### src/rtl/pipe_hazard_ctrl_pkg.sv
// Shared constants and types for the pipeline hazard/flow controller:
// forwarding-mux selects, branch FSM states and the per-cycle control bundle.
package pipe_ctrl_pkg;

    localparam logic [1:0] FWD_RF = 2'b00;
    localparam logic [1:0] FWD_EX = 2'b01;
    localparam logic [1:0] FWD_WB = 2'b10;

    typedef enum logic [1:0] {
        IDLE    = 2'd0,
        SLOT    = 2'd1,
        RESOLVE = 2'd2,
        SQUASH  = 2'd3
    } state_e;

    typedef struct packed {
        logic pc_write;
        logic pc_redirect;
        logic if_load;
        logic bubble_sel;
        logic ex_bubble;
        logic stall;
        logic inc_count;
    } ctrl_t;

endpackage

### src/rtl/pipe_hazard_ctrl_if.sv
// Signal bundle between the stage decoder/datapath and the hazard controller.
// The controller is the slave: it reads stage information and drives controls.
interface pipe_hazard_ctrl_if #(
    parameter int RW = 2
);
    logic          next_is_br;
    logic          br_resolve;
    logic          br_taken;
    logic          stop_dec;
    logic [RW-1:0] src1;
    logic [RW-1:0] src2;
    logic          use1;
    logic          use2;
    logic [RW-1:0] ex_dst;
    logic          ex_wr;
    logic          ex_load;
    logic [RW-1:0] wb_dst;
    logic          wb_wr;

    logic          pc_write;
    logic          pc_redirect;
    logic          if_load;
    logic          bubble_sel;
    logic          ex_bubble;
    logic [1:0]    fwd1;
    logic [1:0]    fwd2;
    logic          stall;
    logic          halted;
    logic          inc_count;

    modport master (
        output next_is_br, br_resolve, br_taken, stop_dec,
               src1, src2, use1, use2, ex_dst, ex_wr, ex_load, wb_dst, wb_wr,
        input  pc_write, pc_redirect, if_load, bubble_sel, ex_bubble,
               fwd1, fwd2, stall, halted, inc_count
    );

    modport slave (
        input  next_is_br, br_resolve, br_taken, stop_dec,
               src1, src2, use1, use2, ex_dst, ex_wr, ex_load, wb_dst, wb_wr,
        output pc_write, pc_redirect, if_load, bubble_sel, ex_bubble,
               fwd1, fwd2, stall, halted, inc_count
    );

endinterface

### src/rtl/pipe_hazard_ctrl_fwd.sv
// Operand forwarding select for one decode source: EX result beats WB value,
// and a load still in EX cannot forward (its data is not ready yet).
module fwd_select
    import pipe_ctrl_pkg::*;
#(
    parameter int RW = 2
) (
    input  logic [RW-1:0] src_i,
    input  logic          use_i,
    input  logic [RW-1:0] ex_dst_i,
    input  logic          ex_wr_i,
    input  logic          ex_load_i,
    input  logic [RW-1:0] wb_dst_i,
    input  logic          wb_wr_i,
    output logic [1:0]    fwd_o,
    output logic          ex_hit_o
);

    assign ex_hit_o = use_i && (src_i == ex_dst_i);

    always_comb begin
        if (ex_hit_o && ex_wr_i && !ex_load_i) begin
            fwd_o = FWD_EX;
        end else if (use_i && wb_wr_i && (src_i == wb_dst_i)) begin
            fwd_o = FWD_WB;
        end else begin
            fwd_o = FWD_RF;
        end
    end

endmodule

### src/rtl/pipe_hazard_ctrl.sv
// Hazard/flow controller for the 4-stage CPU: forwarding selects, load-use
// interlock, branch bubble (BR_MODE 0) or squash (BR_MODE 1) FSM, sticky halt.
module pipe_hazard_ctrl
    import pipe_ctrl_pkg::*;
#(
    parameter int RW          = 2,
    parameter int FLUSH_SLOTS = 2,
    parameter int BR_MODE     = 0
) (
    input  logic             clock,
    input  logic             reset,
    pipe_hazard_ctrl_if.slave bus
);

    localparam int            CW       = $clog2(FLUSH_SLOTS + 1);
    localparam logic [CW-1:0] CNT_INIT = CW'(FLUSH_SLOTS - 1);

    state_e        state_q, state_d;
    logic [CW-1:0] cnt_q, cnt_d;
    logic          halted_q, halted_d;
    ctrl_t         ctrl;

    logic [1:0] fwd1_raw, fwd2_raw;
    logic       hit1, hit2;
    logic       load_use;
    logic       taken;

    fwd_select #(.RW(RW)) u_fwd1 (
        .src_i    (bus.src1),
        .use_i    (bus.use1),
        .ex_dst_i (bus.ex_dst),
        .ex_wr_i  (bus.ex_wr),
        .ex_load_i(bus.ex_load),
        .wb_dst_i (bus.wb_dst),
        .wb_wr_i  (bus.wb_wr),
        .fwd_o    (fwd1_raw),
        .ex_hit_o (hit1)
    );

    fwd_select #(.RW(RW)) u_fwd2 (
        .src_i    (bus.src2),
        .use_i    (bus.use2),
        .ex_dst_i (bus.ex_dst),
        .ex_wr_i  (bus.ex_wr),
        .ex_load_i(bus.ex_load),
        .wb_dst_i (bus.wb_dst),
        .wb_wr_i  (bus.wb_wr),
        .fwd_o    (fwd2_raw),
        .ex_hit_o (hit2)
    );

    assign load_use = (hit1 || hit2) && bus.ex_wr && bus.ex_load;
    assign taken    = bus.br_resolve && bus.br_taken;

    // NOTE: state flops use non-blocking assignments so every flop samples pre-edge values.
    always_ff @(posedge clock or posedge reset) begin
        if (reset) begin
            state_q  <= IDLE;
            cnt_q    <= '0;
            halted_q <= 1'b0;
        end else begin
            state_q  <= state_d;
            cnt_q    <= cnt_d;
            halted_q <= halted_d;
        end
    end

    // NOTE: every comb output gets a default first so no path leaves it unassigned (no latch).
    always_comb begin
        state_d  = state_q;
        cnt_d    = cnt_q;
        halted_d = halted_q || (bus.stop_dec && !ctrl.bubble_sel);
        if (!halted_q) begin
            unique case (state_q)
                IDLE: begin
                    if (BR_MODE == 0) begin
                        if (bus.next_is_br && !load_use) begin
                            state_d = SLOT;
                            cnt_d   = CNT_INIT;
                        end
                    end else if (taken) begin
                        state_d = SQUASH;
                        cnt_d   = CNT_INIT;
                    end
                end
                SLOT: begin
                    if (cnt_q == '0) state_d = RESOLVE;
                    else             cnt_d   = cnt_q - 1'b1;
                end
                RESOLVE: state_d = IDLE;
                SQUASH: begin
                    if (cnt_q == '0) state_d = IDLE;
                    else             cnt_d   = cnt_q - 1'b1;
                end
                default: state_d = IDLE;
            endcase
        end
    end

    // Reset and halt override everything; the stall branch only runs from IDLE.
    always_comb begin
        ctrl = '0;
        if (!reset && !halted_q) begin
            ctrl.inc_count = 1'b1;
            ctrl.if_load   = 1'b1;
            unique case (state_q)
                IDLE: begin
                    ctrl.pc_write = 1'b1;
                    if (BR_MODE != 0 && taken) begin
                        ctrl.pc_redirect = 1'b1;
                    end else if (load_use) begin
                        ctrl.pc_write  = 1'b0;
                        ctrl.if_load   = 1'b0;
                        ctrl.ex_bubble = 1'b1;
                        ctrl.stall     = 1'b1;
                    end
                end
                SLOT: ctrl.bubble_sel = 1'b1;
                RESOLVE: begin
                    ctrl.bubble_sel  = 1'b1;
                    ctrl.pc_write    = taken;
                    ctrl.pc_redirect = taken;
                end
                SQUASH: begin
                    ctrl.bubble_sel = 1'b1;
                    ctrl.ex_bubble  = 1'b1;
                end
                default: ctrl = '0;
            endcase
        end
    end

    assign bus.pc_write    = ctrl.pc_write;
    assign bus.pc_redirect = ctrl.pc_redirect;
    assign bus.if_load     = ctrl.if_load;
    assign bus.bubble_sel  = ctrl.bubble_sel;
    assign bus.ex_bubble   = ctrl.ex_bubble;
    assign bus.stall       = ctrl.stall;
    assign bus.inc_count   = ctrl.inc_count;
    assign bus.halted      = halted_q;
    assign bus.fwd1        = reset ? FWD_RF : fwd1_raw;
    assign bus.fwd2        = reset ? FWD_RF : fwd2_raw;

endmodule

### src/flat_wrapper.sv
// flat-port wrapper written by rule: the top's interface ports become plain ports
module pipe_hazard_ctrl_flat import pipe_ctrl_pkg::*;
#(
    parameter int RW          = 2,
    parameter int FLUSH_SLOTS = 2,
    parameter int BR_MODE     = 0
)
  (clock, reset, bus_next_is_br, bus_br_resolve, bus_br_taken, bus_stop_dec, bus_src1, bus_src2, bus_use1, bus_use2, bus_ex_dst, bus_ex_wr, bus_ex_load, bus_wb_dst, bus_wb_wr, bus_pc_write, bus_pc_redirect, bus_if_load, bus_bubble_sel, bus_ex_bubble, bus_fwd1, bus_fwd2, bus_stall, bus_halted, bus_inc_count);
  pipe_hazard_ctrl_if #(.RW(RW)) bus_i ();
  input  logic clock;
  input  logic reset;
  input wire logic [$bits(bus_i.next_is_br)-1:0] bus_next_is_br;
  input wire logic [$bits(bus_i.br_resolve)-1:0] bus_br_resolve;
  input wire logic [$bits(bus_i.br_taken)-1:0] bus_br_taken;
  input wire logic [$bits(bus_i.stop_dec)-1:0] bus_stop_dec;
  input wire logic [$bits(bus_i.src1)-1:0] bus_src1;
  input wire logic [$bits(bus_i.src2)-1:0] bus_src2;
  input wire logic [$bits(bus_i.use1)-1:0] bus_use1;
  input wire logic [$bits(bus_i.use2)-1:0] bus_use2;
  input wire logic [$bits(bus_i.ex_dst)-1:0] bus_ex_dst;
  input wire logic [$bits(bus_i.ex_wr)-1:0] bus_ex_wr;
  input wire logic [$bits(bus_i.ex_load)-1:0] bus_ex_load;
  input wire logic [$bits(bus_i.wb_dst)-1:0] bus_wb_dst;
  input wire logic [$bits(bus_i.wb_wr)-1:0] bus_wb_wr;
  output wire logic [$bits(bus_i.pc_write)-1:0] bus_pc_write;
  output wire logic [$bits(bus_i.pc_redirect)-1:0] bus_pc_redirect;
  output wire logic [$bits(bus_i.if_load)-1:0] bus_if_load;
  output wire logic [$bits(bus_i.bubble_sel)-1:0] bus_bubble_sel;
  output wire logic [$bits(bus_i.ex_bubble)-1:0] bus_ex_bubble;
  output wire logic [$bits(bus_i.fwd1)-1:0] bus_fwd1;
  output wire logic [$bits(bus_i.fwd2)-1:0] bus_fwd2;
  output wire logic [$bits(bus_i.stall)-1:0] bus_stall;
  output wire logic [$bits(bus_i.halted)-1:0] bus_halted;
  output wire logic [$bits(bus_i.inc_count)-1:0] bus_inc_count;
  assign bus_i.next_is_br = bus_next_is_br;
  assign bus_i.br_resolve = bus_br_resolve;
  assign bus_i.br_taken = bus_br_taken;
  assign bus_i.stop_dec = bus_stop_dec;
  assign bus_i.src1 = bus_src1;
  assign bus_i.src2 = bus_src2;
  assign bus_i.use1 = bus_use1;
  assign bus_i.use2 = bus_use2;
  assign bus_i.ex_dst = bus_ex_dst;
  assign bus_i.ex_wr = bus_ex_wr;
  assign bus_i.ex_load = bus_ex_load;
  assign bus_i.wb_dst = bus_wb_dst;
  assign bus_i.wb_wr = bus_wb_wr;
  assign bus_pc_write = bus_i.pc_write;
  assign bus_pc_redirect = bus_i.pc_redirect;
  assign bus_if_load = bus_i.if_load;
  assign bus_bubble_sel = bus_i.bubble_sel;
  assign bus_ex_bubble = bus_i.ex_bubble;
  assign bus_fwd1 = bus_i.fwd1;
  assign bus_fwd2 = bus_i.fwd2;
  assign bus_stall = bus_i.stall;
  assign bus_halted = bus_i.halted;
  assign bus_inc_count = bus_i.inc_count;
  pipe_hazard_ctrl #(.RW(RW), .FLUSH_SLOTS(FLUSH_SLOTS), .BR_MODE(BR_MODE)) u_core (.clock(clock), .reset(reset), .bus(bus_i));
endmodule
### config.mk
export PLATFORM = asap7
export DESIGN_NAME = pipe_hazard_ctrl_flat
export DESIGN_NICKNAME = d
export VERILOG_FILES = /design/src/rtl/pipe_hazard_ctrl_pkg.sv /design/src/rtl/pipe_hazard_ctrl_if.sv /design/src/rtl/pipe_hazard_ctrl_fwd.sv /design/src/rtl/pipe_hazard_ctrl.sv /design/src/flat_wrapper.sv
export SDC_FILE = /design/constraint.sdc
export NUM_CORES = 1
export LEC_CHECK = 0
export BUFFER_PORTS_ARGS = -buffer_cell BUFx2_ASAP7_75t_R
export CORE_AREA = 1 1 5.5 5.7
export CORNER = BC
export CTS_CLUSTER_DIAMETER = 25
export DETAILED_ROUTE_END_ITERATION = 10
export DIE_AREA = 0 0 6.5 6.7
export GPL_TIMING_DRIVEN = 0
export PLACE_DENSITY = 0.79
export SYNTH_ARGS = -nofsm -noshare
export SYNTH_HDL_FRONTEND = slang
export SYNTH_SLANG_ARGS = --single-unit
### constraint.sdc
# times in ps, capacitances in fF
create_clock -name clock -period 181 [get_ports clock]
set_input_delay 27.15 -clock clock [delete_from_list [all_inputs] [get_ports clock]]
set_output_delay 27.15 -clock clock [all_outputs]
set_load 5 [all_outputs]
==> results of run 1 <==
worst register-to-register path: cells and delay by family (launching register included):
family	cells	stage delay (ps)
and+or+nand+nor	1	24
DFF	1	38
buffers and inverters	3	46
AOI/OAI and AO/OA	1	23
kinds of logic after synthesis:
family | after synthesis | share of synthesized area, %
and+or+nand+nor | 19 | 27.71
AOI/OAI and AO/OA | 14 | 21.51
buffers and inverters | 11 | 7.946
xor gates and xnor gates | 8 | 17.05
DFF | 5 | 25.19
other | 1 | 0.5814
state kept, by name (all words and copies together), names as in the netlist:
name and count:
u_core.cnt_q 2, u_core.state_q 2, u_core.bus.halted 1
worst max-delay path by stage:
stage,slack (ps),depth (start not counted),to
after floorplan,14,4,bus_pc_write
after global placement,7,6,bus_if_load
after detailed placement,5,6,bus_if_load
after CTS,-0.02,5,bus_pc_write
after global routing,-0.7,5,bus_ex_bubble
final,4,5,bus_ex_bubble
per-stage QoR:
stage,hold WS [ps],area [um^2],worst slack [ps]
2_1_floorplan,21.63,7.698,14.15
3_5_place_dp,39.19,10.88,5.423
5_1_grt,4.926,11.61,-0.6979
6_report,5.780,11.61,4.402
4_1_cts,5.154,11.62,-0.01589
3_3_place_gp,39.01,10.88,7.206
cell usage in the layout (no fill, tap or decap), types with 3 or more instances in the layout:
cell,n
XNOR2x2,8
BUFx2,31
OA21x2,6
INVx1,6
BUFx3,7
AND5x1,3
AND2x2,3
DFFASRHQNx1,5
TIEHIx1,5
AND3x1,4
cell type report:
cell class | count | area [um^2] | area share [%]
multi-input combinational | 41 | 4.986 | 42.96
sequential | 5 | 1.895 | 16.33
buffer | 2 | 0.1750 | 1.508
inverter | 8 | 0.3791 | 3.266
clock buffer | 4 | 0.2916 | 2.513
tie | 5 | 0.2187 | 1.884
timing repair buffer | 34 | 2.668 | 22.99
tap | 34 | 0.9914 | 8.543
what timing repair did:
item,CTS,global route
resized for setup,3,4
setup buffers,4,0
hold buffers,0,0
endpoints found under the setup margin,4,3
power by group:
group          total (mW)  switching, mW  leakage [nW]  internal (mW)
clock network      0.0453         0.0165         0.174         0.0289
logic              0.0333         0.0139          7.09         0.0194
registers          0.0279              0         0.558         0.0279
routing by layer:
metal | track usage (%) | part of all wire, %
M2 | 9.565 | 34
M3 | 11.41 | 48
M4 | 4.665 | 13
M5 | 2.154 | 5.0
M6 | 0 | 0
M7 | 0 | 0
==> flow_summary.toml, run 1 <==
[floorplan]
die_area_um2 = 43.55
start_util_pct = 37.01
core-area_um2 = 20.32
num_io_pins = 31
fp.dieH_um = 6.700
rows = 17
fp.dieW_um = 6.500

[critical_path]
slowest_delay_ps = 39
r2r_slack_ps = 36
endpoint_kind = "output port"
start_kind = "register"
worst_ep_arrival_time_ps = 149
crit_family = "flip-flops"
r2r_start = "u_core.state_q[0]$_DFFE_PP0P_"
path_cells = "BUFx3, AND3x1, OA21x2, OA21x2, BUFx4f"
required_ps = 154
crit_buf_inv = 2
r2r-end = "u_core.cnt_q[0]$_DFFE_PP0P_"
critPathMostFrequentCell = "OA21x2"
crit_path_max_fanout = 5
worstSetupStartpoint = "u_core.state_q[1]$_DFFE_PP0P_"
crit_type = "register to output port"
cpMaxStageDelayCell = "DFFASRHQNx1"
reg2reg_depth = 5

[detailed_routing]
drtAntennaViolNets = 0
wl_per_cell_um = 1.353
routedLengthm2_um = 61
firstDrtPassIters = 3
drc = 0
vias = 677
route.m3.wl_um = 86
wirelength_um = 180
drtIter0Drc = 4
vias_per_cell = 5.090
route.m4.wl_um = 23

[synth]
ys_ff_latch = 5
synth_common_cells = "8 x XNOR2x2, 7 x INVx1, 6 x OA21x2"
async_flop_share_pct = 100.0
syn_avg_cell_area_um2 = 0.1297
synthTopCellsByArea = "DFFASRHQNx1 25%, XNOR2x2 17%, OA21x2 8.1%"
synth.most_common_cell = "XNOR2x2"
syn_inst = 58
synth_top_area_share_pct = 25.19
ys_seq_area_share_pct = 25.19
synth_cell_types = 23
yosysWarnings = 1
synth_top_area_cell = "DFFASRHQNx1"
dominantRegCellSynth = "DFFASRHQNx1"
syn-cell-area_um2 = 7.523

[cts]
cts_made_buffers = 3
clk_latency_ps = 26
clock_sinks = 5
cts_tree = "done"
clk_transition_reported_paths_ps = 9
clockBufferDepth = 2
htreeDepth = 1
clockRootBuffer = "BUFx2"

[power_and_ir_drop]
p_leak_nw = 7.821
peakVddDrop_mv = 3.491
power.density_mw_per_mm2 = 9175
finalPower_mw = 0.1065

[timing]
min_period_over_period_pct = 97.57
period_minus_slack_ps = 176.6
grt_setup_unrepaired = "true"
tns_ps = 0
slew_headroom_pct = 89.43
finClkSkew_ps = 1.021
drv_slew = 0
setup_viol = 0
fmax_ghz = 5.663
tightestPinTransition_ps = 33.81
hold_viol = 0

[layout]
fin_nets = 119
finalCoreUtilization_pct = 57.10
area_growth_pct = 54.27
nFillCells = 136
instances_no_fill = 133
diodes = 0
layout-drive-gt1-share_pct = 64.65

[job]
max_cap_viol_count = 0

[grt]
grt_pass1_vias = 740
grt_max_degree = 10
grt_pass1_wl_um = 303
overflow = 0
track_usage_pct = 5.642

[status]
status = "finished clean"

[hold_path]
min_path_type = "input port to async pin"

[placement]
port_buffers = 30
place_inst = 126
place_hpwl_um = 149.9
gp_congestion = 0.4868
Power figures use the tool's default switching activity.
==> run 2: changes to the inputs <==
- BUFFER_PORTS_ARGS: -buffer_cell BUFx2_ASAP7_75t_R -> -buffer_cell BUFx4_ASAP7_75t_R
- CORE_AREA: 1 1 5.5 5.7 -> 1 1 5.9 6.1
- DIE_AREA: 0 0 6.5 6.7 -> 0 0 6.9 7.1
- HOLD_SLACK_MARGIN: not set -> 12.0
- PLACE_DENSITY: 0.79 -> 0.76
- SYNTH_HIERARCHICAL: not set -> 1
- SYNTH_MINIMUM_KEEP_SIZE: not set -> 0
==> run 2 against run 1 <==
Global-route usage about the same. Wire length up 6.7%. Power up 17%. Critical path type is now input port to output port. Critical endpoint unchanged.
==> flow_summary.toml, run 2 <==
[timing]
period_minus_slack_ps = 179.5
fmax_ghz = 5.572
drv_slew = 0
finClkSkew_ps = 1.027
tightestPinTransition_ps = 40.27
setup_viol = 0
min_period_over_period_pct = 99.16
grt_setup_unrepaired = "true"
hold_viol = 0
slew_headroom_pct = 87.42

[critical_path]
slowest_delay_ps = 30
r2r_start = "u_core/state_q[1]$_DFFE_PP0P_"
endpoint_kind = "output port"
required_ps = 154
r2r_slack_ps = 43
cpMaxStageDelayCell = "OA211x2"
reg2reg_depth = 5
crit_path_max_fanout = 5
start_kind = "input port"
worst_ep_arrival_time_ps = 152
crit_type = "input port to output port"
path_cells = "BUFx12f, XNOR2x1, AND3x4, OA211x2, NAND2x2, AOI211x1, BUFx4f"
r2r-end = "u_core/state_q[1]$_DFFE_PP0P_"

[grt]
grt_pass1_wl_um = 347
track_usage_pct = 5.593
overflow = 0
grt_pass1_vias = 821
grt_max_degree = 12

[status]
status = "finished clean"

[synth]
syn-cell-area_um2 = 8.894
synth_common_cells = "9 x AND2x2, 8 x INVx1, 6 x AOI21x1"
synth.most_common_cell = "AND2x2"
synth_top_area_share_pct = 21.31
ys_ff_latch = 5
ys_seq_area_share_pct = 21.31
syn_avg_cell_area_um2 = 0.1253
synth_top_area_cell = "DFFASRHQNx1"
dominantRegCellSynth = "DFFASRHQNx1"
yosysWarnings = 35
syn_inst = 71
async_flop_share_pct = 100.0
synth_cell_types = 26
synthTopCellsByArea = "DFFASRHQNx1 21%, AND2x2 8.9%, AOI21x1 7.9%"

[detailed_routing]
drc = 0
drtIter0Drc = 10
vias = 739
route.m4.wl_um = 27
drtAntennaViolNets = 0
route.m3.wl_um = 98
routedLengthm2_um = 59
vias_per_cell = 4.894
wl_per_cell_um = 1.272
firstDrtPassIters = 2
wirelength_um = 192

[cts]
cts_made_buffers = 3
cts_tree = "done"
clock_sinks = 5
clk_latency_ps = 26
clockRootBuffer = "BUFx2"
clockBufferDepth = 2
htreeDepth = 1
clk_transition_reported_paths_ps = 9

[power_and_ir_drop]
power.density_mw_per_mm2 = 8511
peakVddDrop_mv = 2.913
p_leak_nw = 11.24

[floorplan]
start_util_pct = 37.65
die_area_um2 = 48.99
num_io_pins = 31
rows = 18
core-area_um2 = 23.62
fp.dieH_um = 7.100
fp.dieW_um = 6.900

[layout]
fin_nets = 135
mostFrequentLayoutCell = "BUFx4"
layout_common_cells = "21 x BUFx4, 8 x INVx1, 7 x BUFx6f, 7 x AND2x2"
instances_no_fill = 151
finalCoreUtilization_pct = 62.22
layout-drive-gt1-share_pct = 60.87
diodes = 0
area_growth_pct = 65.24

[placement]
place_inst = 141
port_buffers = 30
gp_congestion = 0.5040
place_hpwl_um = 166.4

[job]
max_cap_viol_count = 0

[hold_path]
hp-start = "bus_stop_dec"
min_path_type = "input port to register"
hold-path-endpoint = "u_core/bus.halted$_DFF_PP0_"
whs_path_depth = 3
## run 2: cell count changes in the layout (fill, tap and decap cells not counted), sizes merged, moves of 3 or more
| cell | change |
|---|---|
| OA21 | -4 |
| AND5 | -4 |
| XNOR2 | -4 |
| AND2 | +7 |
| BUF | +3 |
| NAND2 | +3 |
| AOI21 | +4 |
| XOR2 | +4 |
## run 2: critical path, delay by kind of cell
family | cells | cell delay (ps)
buffers and inverters | 2 | 29
AO/OA/AOI/OAI | 2 | 45
AND/OR/NAND/NOR | 2 | 33
XOR/XNOR | 1 | 15
## run 2: kinds of logic (layout without fill, tap and decap cells)
| family | count (synthesis) | count (layout) | synth area share [%] |
|---|---|---|---|
| xor gates and xnor gates | 8 | 8 | 15.08 |
| AOI/OAI and AO/OA | 15 | 15 | 21.31 |
| and+or+nand+nor | 29 | 29 | 32.95 |
| DFF | 5 | 5 | 21.31 |
| other | 1 | 5 | 0.4918 |
| buffers and inverters | 13 | 53 | 8.852 |
## run 2: worst max path at each step
stage | startpoint | to | slack, ps | cells past startpoint
global placement | bus_ex_dst[1] | bus_ex_bubble | -20 | 8
finish | bus_ex_dst[0] | bus_ex_bubble | 2 | 7
detailed placement | bus_ex_dst[1] | bus_ex_bubble | -20 | 8
floorplan | bus_src2[1] | bus_ex_bubble | 12 | 6
CTS | bus_src2[0] | bus_ex_bubble | 0.2 | 7
global route | bus_ex_dst[0] | bus_ex_bubble | -3 | 7
## run 2: power by group
part	total, mW	leakage, nW	switching [mW]	internal, mW
clock	0.0455	0.174	0.0166	0.0289
sequential	0.0305	0.590	0	0.0305
combinational	0.0490	10.5	0.0182	0.0309
## run 2: metrics by stage
stage               area, um^2  setup TNS, ps  power [mW]  hold WS, ps  setup WS (ps)
global route             14.70         -3.382      0.1303        17.88         -3.382
detailed placement       13.18         -59.79     0.07600        43.13         -20.35
floorplan                9.069              0     0.05522        23.43          12.08
global placement         13.18         -57.77     0.07558        43.04         -20.30
CTS                      14.14              0      0.1237        18.22         0.1981
finish                   14.70              0      0.1251        18.65          1.527
## run 2: final cells by class
type	count	area, um^2
Buffer	2	0.2333
Clock buffer	4	0.2916
Fill cell	131	8.923
Inverter	10	0.4666
Multi-Input combinational cell	52	6.401
Sequential cell	5	1.895
Tap cell	36	1.050
Tie cell	5	0.2187
Timing Repair Buffer	37	4.141
## run 2: what timing repair did
action                                  in CTS  in global routing
gates resized for setup                     15                  6
pin swaps                                   10                  2
endpoints found under the setup margin       5                  3
setup buffers                                4                  2
endpoints found under the hold margin        5                  0
hold buffers                                 1                  0
## run 2: routing by layer
| layer | vias to the layer above | share of wire (%) | global-route usage, % |
|---|---|---|---|
| M7 | - | 0 | 0 |
| M6 | 0 | 0 | 0 |
| M5 | 0 | 3.6 | 3.248 |
| M4 | 9 | 14 | 3.088 |
| M3 | 40 | 51 | 12.12 |
| M2 | 379 | 31 | 8.947 |
| M1 | 311 | - | - |
==> run 3: changes to the inputs <==
- CORE_AREA: 1 1 5.9 6.1 -> 1 1 6.5 6.7
- DIE_AREA: 0 0 6.9 7.1 -> 0 0 7.5 7.7
- PLACE_DENSITY: 0.76 -> 0.66
==> run 3 against run 2 <==
Worst hold slack worse by 0.20 ps. Non-clock buffer count is 5 higher. Clock power is 2% higher. Design area is 4.9% higher. Register-to-register slack worse by 9 ps. Global-route usage is 1.0 points lower. Worst setup slack better by 1.3 ps. Core utilization is 9.9 points lower. Critical endpoint is now bus_pc_redirect.
==> flow_summary.toml, run 3 (synthesis results as in run 2) <==
[timing]
fmax_ghz = 5.612
min_period_over_period_pct = 98.45
fin_ws_ps = 2.802
drv_slew = 0
setup_viol = 0
finClkSkew_ps = 1.440
tightestPinTransition_ps = 38.61
slew_headroom_pct = 87.93
grt_setup_unrepaired = "true"
period_minus_slack_ps = 178.2
hold_viol = 0

[placement]
gp_congestion = 0.4835
pre_cts_slack_ps = -21.18
place_hpwl_um = 163.4
port_buffers = 30

[critical_path]
endpoint_kind = "output port"
start_kind = "register"
slowest_delay_ps = 52
path_cells = "INVx2, AND3x1, AND3x1, BUFx6f"
crit_buf_inv = 2
crit_path_max_fanout = 4
critPathMostFrequentCell = "AND3x1"
crit_type = "register to output port"
required_ps = 154
worst_ep_arrival_time_ps = 151
crit_family = "flip-flops"
cpMaxStageDelayCell = "DFFASRHQNx1"

[cts]
cts_made_buffers = 3
htreeDepth = 1
clockRootBuffer = "BUFx2"
clockBufferDepth = 2
clk_transition_reported_paths_ps = 9
cts_tree = "done"
clock_sinks = 5
clk_latency_ps = 26

[grt]
grt_busiest_layer = "M3"
use_m2_pct = 7.896
use_m3_pct = 8.801
m4_usage_pct = 4.170
grt_pass1_wl_um = 331
track_usage_pct = 4.573
grt_pass1_vias = 771
overflow = 0
grt_max_degree = 12

[detailed_routing]
vias_per_cell = 4.600
vias = 736
drc = 0
drtAntennaViolNets = 0
routedLengthm2_um = 68
wirelength_um = 192
route.m3.wl_um = 91
firstDrtPassIters = 2
route.m4.wl_um = 28
drtIter0Drc = 14
wl_per_cell_um = 1.200

[floorplan]
fp.dieH_um = 7.700
die_area_um2 = 57.75
fp.dieW_um = 7.500
start_util_pct = 30.20
num_io_pins = 31
rows = 20
core-area_um2 = 29.45

[layout]
mostFrequentLayoutCell = "BUFx4"
diodes = 0
area_growth_pct = 73.28
layout-drive-gt1-share_pct = 64.17
fin_nets = 140
layout_common_cells = "19 x BUFx4, 11 x BUFx3, 9 x BUFx6f"

[power_and_ir_drop]
p_leak_nw = 12.05
finalPower_mw = 0.1260
peakVddDrop_mv = 3.084
power.density_mw_per_mm2 = 8174

[job]
max_cap_viol_count = 0

[hold_path]
min_path_type = "input port to register"

[status]
status = "finished clean"
-- run 3: changes by cell type in the layout (fill, tap and decap cells not counted) --
cell,delta
AND2x4,-1
AND3x4,+1
BUFx3,+5
AND3x1,-1
INVx2,+1
BUFx4f,-1
BUFx5,+1
BUFx4,-2
AND2x2,+1
BUFx6f,+2
INVx1,-1
-- run 3: worst paths after layout --
| path | slack (ps) | from | depth (start not counted) | end |
|---|---|---|---|---|
| min | 18 | bus_stop_dec | 3 | u_core/bus.halted$_DFF_PP0_ |
| max reg2reg | 34 | u_core/state_q[1]$_DFFE_PP0P_ | 5 | u_core/state_q[1]$_DFFE_PP0P_ |
| max | 3 | u_core/state_q[1]$_DFFE_PP0P_ | 4 | bus_pc_redirect |
| max in group asynchronous | 146 | reset | 3 | u_core/bus.halted$_DFF_PP0_ |
| min reg2reg | 48 | u_core/cnt_q[1]$_DFFE_PP0P_ | 1 | u_core/cnt_q[1]$_DFFE_PP0P_ |
| min in group asynchronous | 21 | reset | 3 | u_core/state_q[1]$_DFFE_PP0P_ |
-- run 3: what timing repair did --
item | CTS | global route
endpoints found under the setup margin | 6 | 5
pin swaps | 10 | 10
setup buffers | 5 | 6
endpoints found under the hold margin | 5 | 0
resized for setup | 12 | 16
hold buffers | 1 | 0
-- run 3: area by class of cell --
cell class / count / area, um^2
fillers: 160 / 14.04
multi-input cells: 52 / 6.459
repair buffers: 42 / 4.666
flip-flops and latches: 5 / 1.895
well taps: 40 / 1.166
inverters: 10 / 0.4811
clock buffers: 4 / 0.2916
plain buffers: 2 / 0.2333
tie cells: 5 / 0.2187
-- run 3: through the flow --
step           hold slack [ps]  TNS (ps)  cell area (um^2)  utilization, %  cells
5_1_grt                  18.44    -7.012             15.41           52.33    160
6_report                 18.45         0             15.41           52.33    160
2_1_floorplan            23.43         0             9.069               -     75
4_1_cts                  18.08    -9.158             14.17           48.12    154
3_5_place_dp             43.33    -60.35             13.30           45.15    145
3_3_place_gp             43.15    -57.02             13.30           45.15    145
-- run 3: worst min-delay path: cells and delay by family --
kind | cells | cell delay (ps)
buffers and inverters | 2 | 22
AO/OA/AOI/OAI | 1 | 7
-- run 3: where the power goes --
part / internal, mW / switching, mW / leakage [nW]
sequential: 0.0305 / 0 / 0.590
clock: 0.0289 / 0.0173 / 0.174
combinational: 0.0312 / 0.0180 / 11.3
-- run 3: routing by layer --
layer | part of all wire [%] | up-vias
M1 | - | 322
M3 | 47 | 39
M7 | 0 | -
M5 | 1.6 | 0
M6 | 0 | 0
M4 | 15 | 11
M2 | 35 | 364
